File: src/rtl/operand_fetch.sv
// Operand fetch stage: reads the register file, applies writeback bypass and x0 forcing,
// and hands operands to execute through a 2-entry skid buffer that snoops writebacks.
module operand_fetch #(
    parameter int XLEN = 32,
    parameter int AW   = 5,
    parameter int SCW  = 16
) (
    input  logic            clk,
    input  logic            r,
    input  logic            in_valid,
    output logic            in_ready,
    input  logic [AW-1:0]   in_rs1,
    input  logic [AW-1:0]   in_rs2,
    output logic [AW-1:0]   rf_rs1,
    output logic [AW-1:0]   rf_rs2,
    input  logic [XLEN-1:0] rf_dataA,
    input  logic [XLEN-1:0] rf_dataB,
    input  logic            wb_valid,
    input  logic [AW-1:0]   wb_rd,
    input  logic [XLEN-1:0] wb_data,
    output logic            out_valid,
    input  logic            out_ready,
    output logic [XLEN-1:0] out_opA,
    output logic [XLEN-1:0] out_opB,
    output logic [AW-1:0]   out_rs1,
    output logic [AW-1:0]   out_rs2,
    output logic [SCW-1:0]  stall_cnt
);

    logic            skid_valid;
    logic [XLEN-1:0] skid_opA;
    logic [XLEN-1:0] skid_opB;
    logic [AW-1:0]   skid_rs1;
    logic [AW-1:0]   skid_rs2;

    logic            accept;
    logic            out_free;
    logic            pop;
    logic            wb_live;
    logic [XLEN-1:0] cap_opA;
    logic [XLEN-1:0] cap_opB;
    logic [XLEN-1:0] snp_out_opA;
    logic [XLEN-1:0] snp_out_opB;
    logic [XLEN-1:0] snp_skid_opA;
    logic [XLEN-1:0] snp_skid_opB;

    assign rf_rs1   = in_rs1;
    assign rf_rs2   = in_rs2;
    assign in_ready = !r && !skid_valid;
    assign accept   = in_valid && in_ready;
    assign out_free = !out_valid || out_ready;
    assign pop      = out_valid && out_ready;
    assign wb_live  = wb_valid && (wb_rd != '0);

    // Capture path: x0 reads as zero, and a same-cycle writeback wins over the stale rf read.
    always_comb begin
        cap_opA = rf_dataA;
        cap_opB = rf_dataB;
        if (in_rs1 == '0)
            cap_opA = '0;
        else if (wb_live && wb_rd == in_rs1)
            cap_opA = wb_data;
        if (in_rs2 == '0)
            cap_opB = '0;
        else if (wb_live && wb_rd == in_rs2)
            cap_opB = wb_data;
    end

    always_comb begin
        snp_out_opA  = (wb_live && wb_rd == out_rs1)  ? wb_data : out_opA;
        snp_out_opB  = (wb_live && wb_rd == out_rs2)  ? wb_data : out_opB;
        snp_skid_opA = (wb_live && wb_rd == skid_rs1) ? wb_data : skid_opA;
        snp_skid_opB = (wb_live && wb_rd == skid_rs2) ? wb_data : skid_opB;
    end

    always_ff @(posedge clk) begin
        if (r) begin
            out_valid  <= 1'b0;
            out_opA    <= '0;
            out_opB    <= '0;
            out_rs1    <= '0;
            out_rs2    <= '0;
            skid_valid <= 1'b0;
            skid_opA   <= '0;
            skid_opB   <= '0;
            skid_rs1   <= '0;
            skid_rs2   <= '0;
        end else if (accept && out_free) begin
            out_valid <= 1'b1;
            out_opA   <= cap_opA;
            out_opB   <= cap_opB;
            out_rs1   <= in_rs1;
            out_rs2   <= in_rs2;
        end else if (accept) begin
            // Output is stalled here, so the held entry keeps snooping while the skid fills.
            skid_valid <= 1'b1;
            skid_opA   <= cap_opA;
            skid_opB   <= cap_opB;
            skid_rs1   <= in_rs1;
            skid_rs2   <= in_rs2;
            out_opA    <= snp_out_opA;
            out_opB    <= snp_out_opB;
        end else if (pop && skid_valid) begin
            skid_valid <= 1'b0;
            out_opA    <= snp_skid_opA;
            out_opB    <= snp_skid_opB;
            out_rs1    <= skid_rs1;
            out_rs2    <= skid_rs2;
        end else if (pop) begin
            out_valid <= 1'b0;
        end else begin
            if (out_valid) begin
                out_opA <= snp_out_opA;
                out_opB <= snp_out_opB;
            end
            if (skid_valid) begin
                skid_opA <= snp_skid_opA;
                skid_opB <= snp_skid_opB;
            end
        end
    end

    always_ff @(posedge clk) begin
        if (r)
            stall_cnt <= '0;
        else if (out_valid && !out_ready && stall_cnt != {SCW{1'b1}})
            stall_cnt <= stall_cnt + 1'b1;
    end

endmodule

File: config.mk
export PLATFORM = ihp-sg13g2
export DESIGN_NAME = operand_fetch
export DESIGN_NICKNAME = d
export VERILOG_FILES = /design/src/rtl/operand_fetch.sv
export SDC_FILE = /design/constraint.sdc
export NUM_CORES = 1
export LEC_CHECK = 0
export ABC_CLOCK_PERIOD_IN_PS = 2050
export BUFFER_PORTS_ARGS = -buffer_cell sg13g2_buf_2
export CORE_UTILIZATION = 45
export DETAILED_ROUTE_END_ITERATION = 7
export GPL_TIMING_DRIVEN = 0
export PLACE_DENSITY = 0.66
export SLEW_MARGIN = 20
export SYNTH_ARGS = -nofsm -noshare
export SYNTH_HDL_FRONTEND = slang
export SYNTH_SLANG_ARGS = --single-unit
File: constraint.sdc
create_clock -name clk -period 2.05 [get_ports clk]
set_input_delay 0.41 -clock clk [delete_from_list [all_inputs] [get_ports clk]]
set_output_delay 0.41 -clock clk [all_outputs]
set_load 0.02 [all_outputs]
Yosys cells after proc, flatten, opt, wreduce, memory -nomap -nowiden. Index checks and enable logic that the tools add are counted.

$add $sub $neg: 1. Equal/unequal tests: 12. Mux-type cells: 38. Bitwise gates (word level): 1. Reductions and logical operators: 33.

Operators with widths (count): 32-bit 2-to-1 mux (26); 5-bit == test (6); 5-bit 2-to-1 mux (6); 16-bit by 1-bit adder with 16-bit output (second input constant) (1); 16-bit != test (second input constant) (1); 1-bit logical AND (14); 5-bit logical NOT (2); 2-bit AND reduction (4); 2-bit nonzero test (4); 1-bit 2-to-1 mux (6); 2-bit != test (second input constant) (3); 5-bit nonzero test (1); 1-bit logical NOT (4); 4-bit by 2-bit != test with 1-bit output (second input constant) (1); 4-bit AND reduction (1); 4-bit nonzero test (1); 3-bit AND reduction (1); 2-bit by 1-bit != test with 1-bit output (second input constant) (1); 1-bit logical OR (1); 1-bit NOT (1).

Register bits: 166. Output and inout bits: 102. Logic and storage cells: 96.

Depth between registers and ports, before layout. Gate-level depths: netlist of run 1.

Word-level depth: 9. Depth in mapped cells: 10.

Least setup slack after synthesis of run 1. OpenSTA, ideal clock, no wires.

Kind: input to register. Start: in wb_rd[2]. End: reg skid_opA[10]. Data arrival time: 1399 ps. Data required time: 1924 ps. Path slack: 525 ps. Stages: 10. Cell sequence: buf_8 > nor4_2 > a21oi_2 > and3_1 > buf_4 > o21ai_1 > buf_4 > nand2_2 > buf_8 > o21ai_1.

Word-level cells in the longest chain between the ends: 8. Elaborated cells on any way between the ends: 13.

RTL lines: start, declared (RTL line 19) `input logic [AW-1:0] wb_rd,`; 5-bit nonzero test (RTL line 53) `assign wb_live = wb_valid && (wb_rd != '0);`; 1-bit logical AND (RTL line 53); 1-bit logical AND (RTL line 72) `snp_skid_opA = (wb_live && wb_rd == skid_rs1) ? wb_data : skid_opA;`; 32-bit 2-to-1 mux (RTL line 72); 32-bit 2-to-1 mux (RTL line 116) `if (skid_valid) begin`; 32-bit 2-to-1 mux (RTL line 109) `end else if (pop) begin`; 32-bit 2-to-1 mux (RTL line 103) `end else if (pop && skid_valid) begin`; 32-bit 2-to-1 mux * (RTL line 94) `end else if (accept) begin`; end signal, assigned (RTL line 97) `skid_opA <= cap_opA;`; end signal, assigned (RTL line 117) `skid_opA <= snp_skid_opA;`; end, declared (RTL line 31) `logic [XLEN-1:0] skid_opA;`.

Mark *: on every way between the ends. The rest lies on a longest branch, timed or not. The select of a mux whose other input is x is not followed. A chain may end at the register's enable or synchronous reset.

Final worst setup path of run 1.
Start: reg skid_rs1[3]. End: reg skid_opA[3].

Word-level cells in the longest chain between the ends: 7.

RTL lines: start, declared (RTL line 33) `logic [AW-1:0] skid_rs1;`; start signal, assigned (RTL line 99) `skid_rs1 <= in_rs1;`; 5-bit == test (RTL line 72); 1-bit logical AND (RTL line 72); 32-bit 2-to-1 mux (RTL line 72); 32-bit 2-to-1 mux (RTL line 116); 32-bit 2-to-1 mux (RTL line 109); 32-bit 2-to-1 mux (RTL line 103); 32-bit 2-to-1 mux (RTL line 94).

No other way between the ends. The select of a mux whose other input is x is not followed.

==> flow_summary.json, run 1 <==
{
  "status": "complete, but fails checks",
  "violations": "max-fanout violations",
  "route.antenna.remaining_nets": 0,
  "drv_fanout": 1,
  "fin_util_pct": 57.8,
  "drc": 0,
  "num_rows": 54,
  "clockBufferDepth": 3,
  "synth_top_area_share_pct": 41.5,
  "ctsHoldBuffers": 0,
  "hpwlAfterDp_mm": 44.6,
  "critPathKind": "reg -> reg",
  "syn2layout_area_growth_pct": 25.6,
  "synth_warnings": 1,
  "synth_compound_area_share_pct": 19.9,
  "drtIter0Drc": 1048,
  "finalNetCount": 1790,
  "cp_top_family": "buffers and inverters",
  "dp_cells": 1623,
  "ff_latch_area_um2": 8130,
  "grt_pass1_wl_mm": 82.4,
  "ctsHtreeMaxLevel": 5,
  "crit_chain": "xor2_1 -> nor3_1 -> and3_1 -> buf_4 -> o21ai_1 -> buf_4 -> buf_1 -> nand2_2 -> buf_8 -> buf_1 -> o21ai_1",
  "wirelength_mm": 56.2,
  "power.net_switching_uw": 1800,
  "fin_cells": 1678,
  "rsz0062_at_grt": "false",
  "yosys-top-cells-area": "dfrbpq_1, mux2_1, a22oi_1",
  "ios": 218,
  "synthTopCellsByCount": "mux2_1, dfrbpq_1, inv_1",
  "min_path_cells": 3,
  "fin_skew_ns": 0.00671,
  "fmax_mhz": 546,
  "post_drt_wl_per_cell_um": 33.5,
  "cp_data_arrival_time_ns": 2.07,
  "netlist.top_cell.by_area": "dfrbpq_1",
  "slew_violations": 0,
  "drt_pass1_iterations": 5,
  "synth_most_common_cell": "mux2_1",
  "worstHoldPathType": "in -> reg",
  "clock_sinks": 166,
  "swShare_pct": 19.8,
  "total_power_uw": 9090,
  "syn_area_um2": 19600,
  "antenna_found_initial": 0,
  "fill_cells": 2312,
  "grt_usage_pct": 12.3,
  "final-setup-viol-count": 0,
  "clkTransAtPathRegs_ns": 0.03,
  "cts_tree": "built",
  "r2r_cells": 11,
  "crit_path_max_fanout": 8,
  "p_int_uw": 7290,
  "powerDensity_nw_per_um2": 370,
  "syn_inst": 1189,
  "overflow": 0,
  "grt_max_degree": 17,
  "p_leak_uw": 1.27,
  "initial_core_util_pct": 46.1,
  "avgViaCountPerCell": 6.44,
  "place.gp.congestion": 0.558,
  "cts_made_buffers": 49,
  "critPathSlowestCell": "buf_1",
  "p_seq_share_pct": 51.0,
  "dieWidth_um": 244,
  "tightest_slew_ns": 0.305,
  "fin_crit_ns": 1.83,
  "ys_ff_latch": 166,
  "muxShareOfSynthArea_pct": 17.8,
  "n_antenna_cell": 0,
  "max_stage_delay_ns": 0.22,
  "synthXorXnorAreaFrac_pct": 3.19,
  "slew_headroom_pct": 87.8,
  "io_buffers": 178,
  "core_area_um2": 42500,
  "max-cap-violations": 0,
  "clockRootBuffer": "buf_8",
  "ir_worst_vdd_v": 0.00727,
  "clock_latency_ns": 0.37,
  "syn_avg_cell_area_um2": 16.5,
  "pre_cts_ws_ns": -0.123,
  "vias": 10800,
  "synth_cell_types": 32,
  "synth_comb_area_leader": "compound AO/OA/AOI/OAI gates",
  "multi_input_area_um2": 9290,
  "comb_power_share_pct": 10.9,
  "end_kind": "register",
  "die-height_um": 244,
  "hold_viol_final": 0,
  "clockPowerShare_pct": 38.2,
  "worstSetupStartpointType": "register",
  "fin_crit_sh_pct": 89.3,
  "synth_simple_gate_area_share_pct": 6.56,
  "path_buf_inv": 5,
  "required_ns": 2.29,
  "drive_above_1_share_pct": 17.8,
  "synth_flop_cell": "dfrbpq_1",
  "placed_area_um2": 23100,
  "critical_path_cell_count": 11,
  "grt_pass1_vias": 10800,
  "design_area_um2": 24600,
  "setup_ws_ns": 0.219,
  "well_tap_count": 0,
  "die_area_um2": 59300,
  "ys_seq_area_share_pct": 41.5
}
[routing by layer]
| layer | vias to the layer above | wire (um) | global-route usage, % |
|---|---|---|---|
| Metal1 | 5192 | - | - |
| Metal2 | 5132 | 27300 | 29.9 |
| Metal3 | 464 | 25200 | 19.8 |
| Metal4 | 22 | 3460 | 0.447 |
| Metal5 | - | 182 | 0 |
[cell type report]
cell class	count	area share [%]
multi-input cells	736	37.8
flip-flops and latches	166	33.1
repair buffers	269	9.26
clock buffers	49	6.12
plain buffers	154	5.82
tie cells	166	4.90
inverters	132	2.93
clock inverters	6	0.133
[registers in the layout, indices dropped and copies added (netlist names), 16 cells and up]
| name | cells |
|---|---|
| out_opA | 32 |
| out_opB | 32 |
| skid_opA | 32 |
| skid_opB | 32 |
| stall_cnt | 16 |
[power by group through the flow]
stage | Combinational, uW | Sequential, uW | Clock [uW]
floorplan | 531 | 4720 | 0
global placement | 917 | 4660 | 0
detailed placement | 972 | 4670 | 0
CTS | 977 | 4630 | 3460
global route | 1070 | 4640 | 3620
finish | 989 | 4630 | 3470
[what timing repair did]
| item | CTS | global route |
|---|---|---|
| endpoints found under the hold margin | 0 | 0 |
| endpoints found under the setup margin | 0 | 2 |
| gates resized for setup | 0 | 1 |
| setup buffers | 0 | 0 |
[per-stage QoR]
step,hold WS [ns],setup TNS [ns]
after global placement,0.287,0
after floorplan,0.276,0
after global routing,0.222,0
final,0.244,0
after CTS,0.220,0
after detailed placement,0.291,-2.85
[tightest hold or removal path: stages]
cell and delay (ns):
buf_2 0.08, nand2_1 0.04, a21oi_1 0.05
[cell usage in the layout (no fill, tap or decap), types with 2 or more instances in the layout]
| master | instances |
|---|---|
| nand3_1 | 7 |
| nor2_1 | 33 |
| buf_2 | 208 |
| xor2_1 | 26 |
| buf_4 | 27 |
| buf_1 | 184 |
| or2_1 | 2 |
| nor3_1 | 22 |
| nand2b_1 | 3 |
| inv_1 | 137 |
| nor2b_1 | 15 |
| nand4_1 | 9 |
| buf_16 | 16 |
| nand2_1 | 37 |
| a21o_1 | 3 |
| nor4_2 | 3 |
| mux2_1 | 192 |
| a21oi_1 | 84 |
| nor2_2 | 3 |
| a221oi_1 | 82 |
| and2_1 | 3 |
| a22oi_1 | 119 |
| dfrbpq_1 | 166 |
| and3_1 | 3 |
| xnor2_1 | 17 |
| buf_8 | 37 |
| nor4_1 | 4 |
| o21ai_1 | 66 |
| tiehi | 166 |
[cells by family after synthesis]
| kind of cell | after synthesis |
|---|---|
| buf+inv | 286 |
| simple gates | 146 |
| xor+xnor | 43 |
| other cells | 1 |
| compound gates | 355 |
| flops | 166 |
| mux | 192 |
[path summary, 6_finish.rpt]
path                      from            to  slack (ns)
setup / recovery   skid_rs1[3]   skid_opA[3]        0.22
hold reg to reg   skid_opB[28]  skid_opB[28]        0.30
setup reg to reg   skid_rs1[3]   skid_opA[3]        0.22
hold / removal       in_rs1[0]   skid_rs1[0]        0.24
Power figures use the tool's default switching activity.
==> inputs of run 2 (changes only) <==
BUFFER_PORTS_ARGS = not set   (was -buffer_cell sg13g2_buf_2)
CTS_BUF_LIST = sg13g2_buf_16   (was not set)
DONT_BUFFER_PORTS = 1   (was not set)
PLACE_DENSITY = 0.6   (was 0.66)
==> run 2 against run 1 <==
Net effect: the run still ends with max-fanout violations unresolved; via count decreased by 7.2%; worst hold slack got worse by 0.015 ns; critical path type is now in -> reg; wire length fell by 0.62%; largest cell class unchanged; fmax down 4.9%; final area is 3.6% lower; sequential share of layout area is 1.2 points higher; final cell count shrank 11%.
==> flow_summary.json, run 2 (same netlist as run 1, synthesis figures left out) <==
{
  "powerDensity_nw_per_um2": 434,
  "well_tap_count": 0,
  "cts_made_buffers": 49,
  "die-height_um": 244,
  "slew_headroom_pct": 86.6,
  "place.gp.congestion": 0.543,
  "grt_usage_pct": 12.2,
  "die_area_um2": 59300,
  "dieWidth_um": 244,
  "max-cap-violations": 0,
  "wirelength_mm": 55.8,
  "antenna_found_initial": 0,
  "grt_pass1_wl_mm": 80.4,
  "finalSetupTns_ns": 0,
  "drv_fanout": 1,
  "total_power_uw": 10300,
  "worstHoldPathType": "in -> reg",
  "drive_above_1_share_pct": 8.33,
  "status": "complete, but fails checks",
  "worst_hold_slack_ns": 0.229,
  "drt_pass1_iterations": 5,
  "crit_path_max_fanout": 8,
  "required_ns": 2.19,
  "hold_viol_final": 0,
  "violations": "max-fanout violations",
  "grt_max_degree": 17,
  "final-setup-viol-count": 0,
  "clkTransAtPathRegs_ns": 0.02,
  "post_drt_wl_per_cell_um": 37.2,
  "syn2layout_area_growth_pct": 21.1,
  "slew_violations": 0,
  "hpwlAfterDp_mm": 44.3,
  "drc": 0,
  "cts_tree": "built",
  "overflow": 0,
  "clock_latency_ns": 0.29,
  "fin_crit_ns": 1.92,
  "clockBufferDepth": 3,
  "io_buffers": 0,
  "fmax_mhz": 519,
  "clock_sinks": 166,
  "clockRootBuffer": "buf_16",
  "route.antenna.remaining_nets": 0,
  "grt_pass1_vias": 10100,
  "critPathKind": "in -> reg",
  "vias": 10000,
  "initial_core_util_pct": 46.1,
  "end_kind": "register",
  "drtIter0Drc": 983,
  "ir_worst_vdd_v": 0.00940,
  "final_cell_mix": "mux2_1, buf_1, dfrbpq_1, tiehi, inv_1",
  "tightest_slew_ns": 0.337,
  "p_leak_uw": 1.32,
  "finalNetCount": 1613,
  "placed_area_um2": 21400,
  "ios": 218,
  "fin_skew_ns": 0.00379,
  "num_rows": 54,
  "n_antenna_cell": 0,
  "design_area_um2": 23700,
  "core_area_um2": 42500,
  "ctsHtreeMaxLevel": 5,
  "final_common_cell": "mux2_1",
  "fin_crit_sh_pct": 93.9,
  "avgViaCountPerCell": 6.69,
  "worstSetupStartpointType": "input port",
  "cp_data_arrival_time_ns": 2.07
}
-- run 2: final cells by class --
type	instances	area, um2
Clock inverter	6	32.7
Clock buffer	49	2220
Timing Repair Buffer	92	679
Fill cell	2335	18800
Tie cell	166	1200
Multi-Input combinational cell	736	9290
Inverter	132	720
Buffer	154	1430
Sequential cell	166	8130
-- run 2: repair_timing --
| item | CTS | global route |
|---|---|---|
| gates resized for setup | 1 | 5 |
| pin swaps | 0 | 1 |
| gates cloned | 0 | 0 |
| setup endpoints to repair | 1 | 35 |
| setup buffers | 0 | 1 |
| endpoints found under the hold margin | 0 | 0 |
| hold buffers | 0 | 0 |
-- run 2: critical path, cell delays in order --
cell,delay (ns)
buf_4,0.09
nor4_2,0.14
a21oi_2,0.16
and3_1,0.11
buf_4,0.10
o21ai_1,0.12
buf_4,0.12
buf_1,0.19
nand2_2,0.16
buf_8,0.12
buf_1,0.19
o21ai_1,0.14
-- run 2: final timing paths --
path                            slack (ns)      endpoint    startpoint  depth (start not counted)
worst min-delay path                  0.23   skid_rs1[2]     in_rs1[2]                          2
worst max register to register        0.16    out_opA[6]     out_valid                         11
worst min register to register        0.30  skid_opB[25]  skid_opB[25]                          2
worst max-delay path                  0.13  skid_opA[18]      wb_rd[4]                         12
-- run 2: layer usage --
layer	GRT usage (%)	wire (um)	part of all wire, %
Metal5	0	11	0.020
Metal4	1.41	3540	6.3
Metal3	20.1	25600	46
Metal2	28.2	26700	48
-- run 2: report_power, final --
| group | total [uW] | switching, uW | internal, uW |
|---|---|---|---|
| clock | 4810 | 1340 | 3470 |
| sequential | 4730 | 163 | 4570 |
| combinational | 754 | 451 | 303 |
-- run 2: through the flow --
stage / worst slack [ns] / instances / util, %
floorplan: 0.525 / 1354 / -
global placement: 0.102 / 1354 / 48.9
detailed placement: -0.167 / 1445 / 50.4
CTS: 0.00674 / 1500 / 55.7
global route: -0.000469 / 1501 / 55.8
finish: 0.125 / 1501 / 55.8
==> inputs of run 3 (changes only) <==
--- a/config.mk
+++ b/config.mk
@@ -8,2 +8,3 @@
 export ABC_CLOCK_PERIOD_IN_PS = 2050
+export CAP_MARGIN = 20
 export CORE_UTILIZATION = 45
@@ -18 +19,2 @@
 export SYNTH_SLANG_ARGS = --single-unit
+export TNS_END_PERCENT = 5
==> constraint.sdc (replaced) <==
create_clock -name clk -period 2.05 [get_ports clk]
set_input_delay 0.1025 -clock clk [delete_from_list [all_inputs] [get_ports clk]]
set_output_delay 0.1025 -clock clk [all_outputs]
set_load 0.02 [all_outputs]
==> run 3 against run 2 <==
Net effect: the run still ends with max-fanout violations unresolved; count of clock-buffer cells in the layout unchanged; global-route usage about the same; fmax is 1.9% higher; flip-flop and latch count unchanged; sequential power about the same; first-iteration DRC count shrank 10%; die area stayed put.
==> flow_summary.json, run 3 (same netlist as run 1, synthesis figures left out) <==
{
  "status": "complete, but fails checks",
  "violations": "max-fanout violations",
  "clock_latency_ns": 0.29,
  "grt_max_degree": 17,
  "r2r_cells": 11,
  "crit_path_max_fanout": 8,
  "grt_pass1_wl_mm": 80.7,
  "hp-start": "rf_dataA[14]",
  "num_rows": 54,
  "finalNetCount": 1622,
  "tightest_slew_ns": 0.325,
  "crit_path_frequent_cell": "buf_1",
  "rrSetupSlack_ns": 0.16,
  "die-height_um": 244,
  "place.gp.congestion": 0.543,
  "dieWidth_um": 244,
  "fin_util_pct": 56.1,
  "vias": 10100,
  "holdPathEnd": "skid_opA[14]",
  "slew_violations": 0,
  "comb_power_share_pct": 7.4,
  "drt_pass1_iterations": 4,
  "clock_sinks": 166,
  "ios": 218,
  "post-cts-setup-buffers": 0,
  "final_cell_mix": "mux2_1, buf_1, dfrbpq_1, tiehi, inv_1",
  "avgViaCountPerCell": 6.66,
  "hold_viol_final": 0,
  "cts_made_buffers": 49,
  "dp_cells": 1445,
  "drc": 0,
  "p_int_uw": 8350,
  "io_buffers": 0,
  "p_leak_uw": 1.31,
  "worstSetupStartpointType": "register",
  "die_area_um2": 59300,
  "syn2layout_area_growth_pct": 21.9,
  "final-setup-viol-count": 0,
  "cts_tree": "built",
  "critPathKind": "reg -> reg",
  "clkTransAtPathRegs_ns": 0.02,
  "max-cap-violations": 0,
  "grt_pass1_vias": 10100,
  "wirelength_mm": 56.1,
  "finalSetupTns_ns": 0,
  "drtIter0Drc": 883,
  "cp_data_arrival_time_ns": 2.03,
  "required_ns": 2.20,
  "initial_core_util_pct": 46.1,
  "power.net_switching_uw": 1960,
  "crit_chain": "buf_2 -> nand2_1 -> and2_1 -> nand4_1 -> buf_4 -> buf_1 -> nor2_2 -> buf_1 -> buf_1 -> a22oi_1 -> o21ai_1",
  "drv_fanout": 1,
  "overflow": 0,
  "min_path_cells": 3,
  "timing.rr.end": "skid_opA[5]",
  "fin_cells": 1510,
  "final_common_cell": "mux2_1",
  "clockRootBuffer": "buf_16",
  "core_area_um2": 42500,
  "total_power_uw": 10300,
  "end_kind": "register",
  "p_seq_share_pct": 45.9,
  "fmax_mhz": 529,
  "grt_usage_pct": 12.3,
  "rsz0062_at_grt": "false",
  "ir_worst_vdd_v": 0.00940,
  "hpwlAfterDp_mm": 44.3,
  "critPathSlowestCell": "buf_1",
  "well_tap_count": 0,
  "swShare_pct": 19.0,
  "clockPowerShare_pct": 46.7,
  "drive_above_1_share_pct": 8.28,
  "powerDensity_nw_per_um2": 432,
  "max_stage_delay_ns": 0.25,
  "post_drt_wl_per_cell_um": 37.1,
  "antenna_found_initial": 0,
  "fin_skew_ns": 0.00387,
  "fin_crit_ns": 1.89,
  "rr_startpoint": "out_valid",
  "route.antenna.remaining_nets": 0,
  "clockBufferDepth": 3,
  "slew_headroom_pct": 87.0,
  "fin_crit_sh_pct": 92.1,
  "worstHoldPathType": "in -> reg",
  "ctsHtreeMaxLevel": 5,
  "n_antenna_cell": 0
}
==> run 3: power groups by stage <==
stage | combinational [uW] | clock [uW] | sequential [uW]
2_1_floorplan | 531 | 0 | 4720
3_3_place_gp | 678 | 0 | 4770
3_5_place_dp | 729 | 0 | 4770
4_1_cts | 750 | 4830 | 4740
5_1_grt | 839 | 4980 | 4750
6_report | 767 | 4820 | 4730
==> run 3: layout make-up <==
| cell class | count | area, um2 |
|---|---|---|
| fillers | 2329 | 18700 |
| inverters | 132 | 720 |
| clock inverters | 6 | 32.7 |
| repair buffers | 101 | 835 |
| multi-input cells | 736 | 9290 |
| clock buffers | 49 | 2220 |
| tie cells | 166 | 1200 |
| plain buffers | 154 | 1430 |
| flip-flops and latches | 166 | 8130 |
==> run 3: critical path: cells and delay by family, from the launching register on <==
| kind | cells | cell delay, ns |
|---|---|---|
| buf+inv | 5 | 0.85 |
| simple gates | 4 | 0.44 |
| compound gates | 2 | 0.21 |
| flops | 1 | 0.23 |
==> run 3: worst max-delay path by stage <==
stage | from | to | slack, ns | cells past startpoint
2_1_floorplan | stall_cnt[1] | stall_cnt[12] | 0.78 | 7
3_3_place_gp | skid_valid | skid_opB[29] | 0.35 | 9
3_5_place_dp | out_valid | out_opA[6] | 0.002 | 11
4_1_cts | out_valid | out_opB[17] | 0.007 | 11
5_1_grt | out_valid | out_opB[14] | 0.006 | 11
6_report | out_valid | skid_opA[5] | 0.16 | 11
==> run 3: stage by stage <==
step	worst slack, ns	area, um2	hold slack, ns
final	0.161	23900	0.0681
after global routing	0.00578	23900	0.0384
after global placement	0.346	20800	0.214
after floorplan	0.775	20800	0.208
after detailed placement	0.00244	21400	0.217
after CTS	0.00674	23900	0.0203
==> run 3: what timing repair did <==
action                                  in CTS  in global routing
endpoints found under the hold margin       20                  0
gates resized for setup                      1                  5
hold buffers                                10                  0
endpoints found under the setup margin       1                 33
==> run 3: per-layer routing <==
metal   track usage, %  up-vias  wire length (um)
Metal3            20.2      410             25700
Metal4            1.41        4              3530
Metal1               -     4872                 -
Metal2            28.3     4771             26800
Metal5               0        -                31
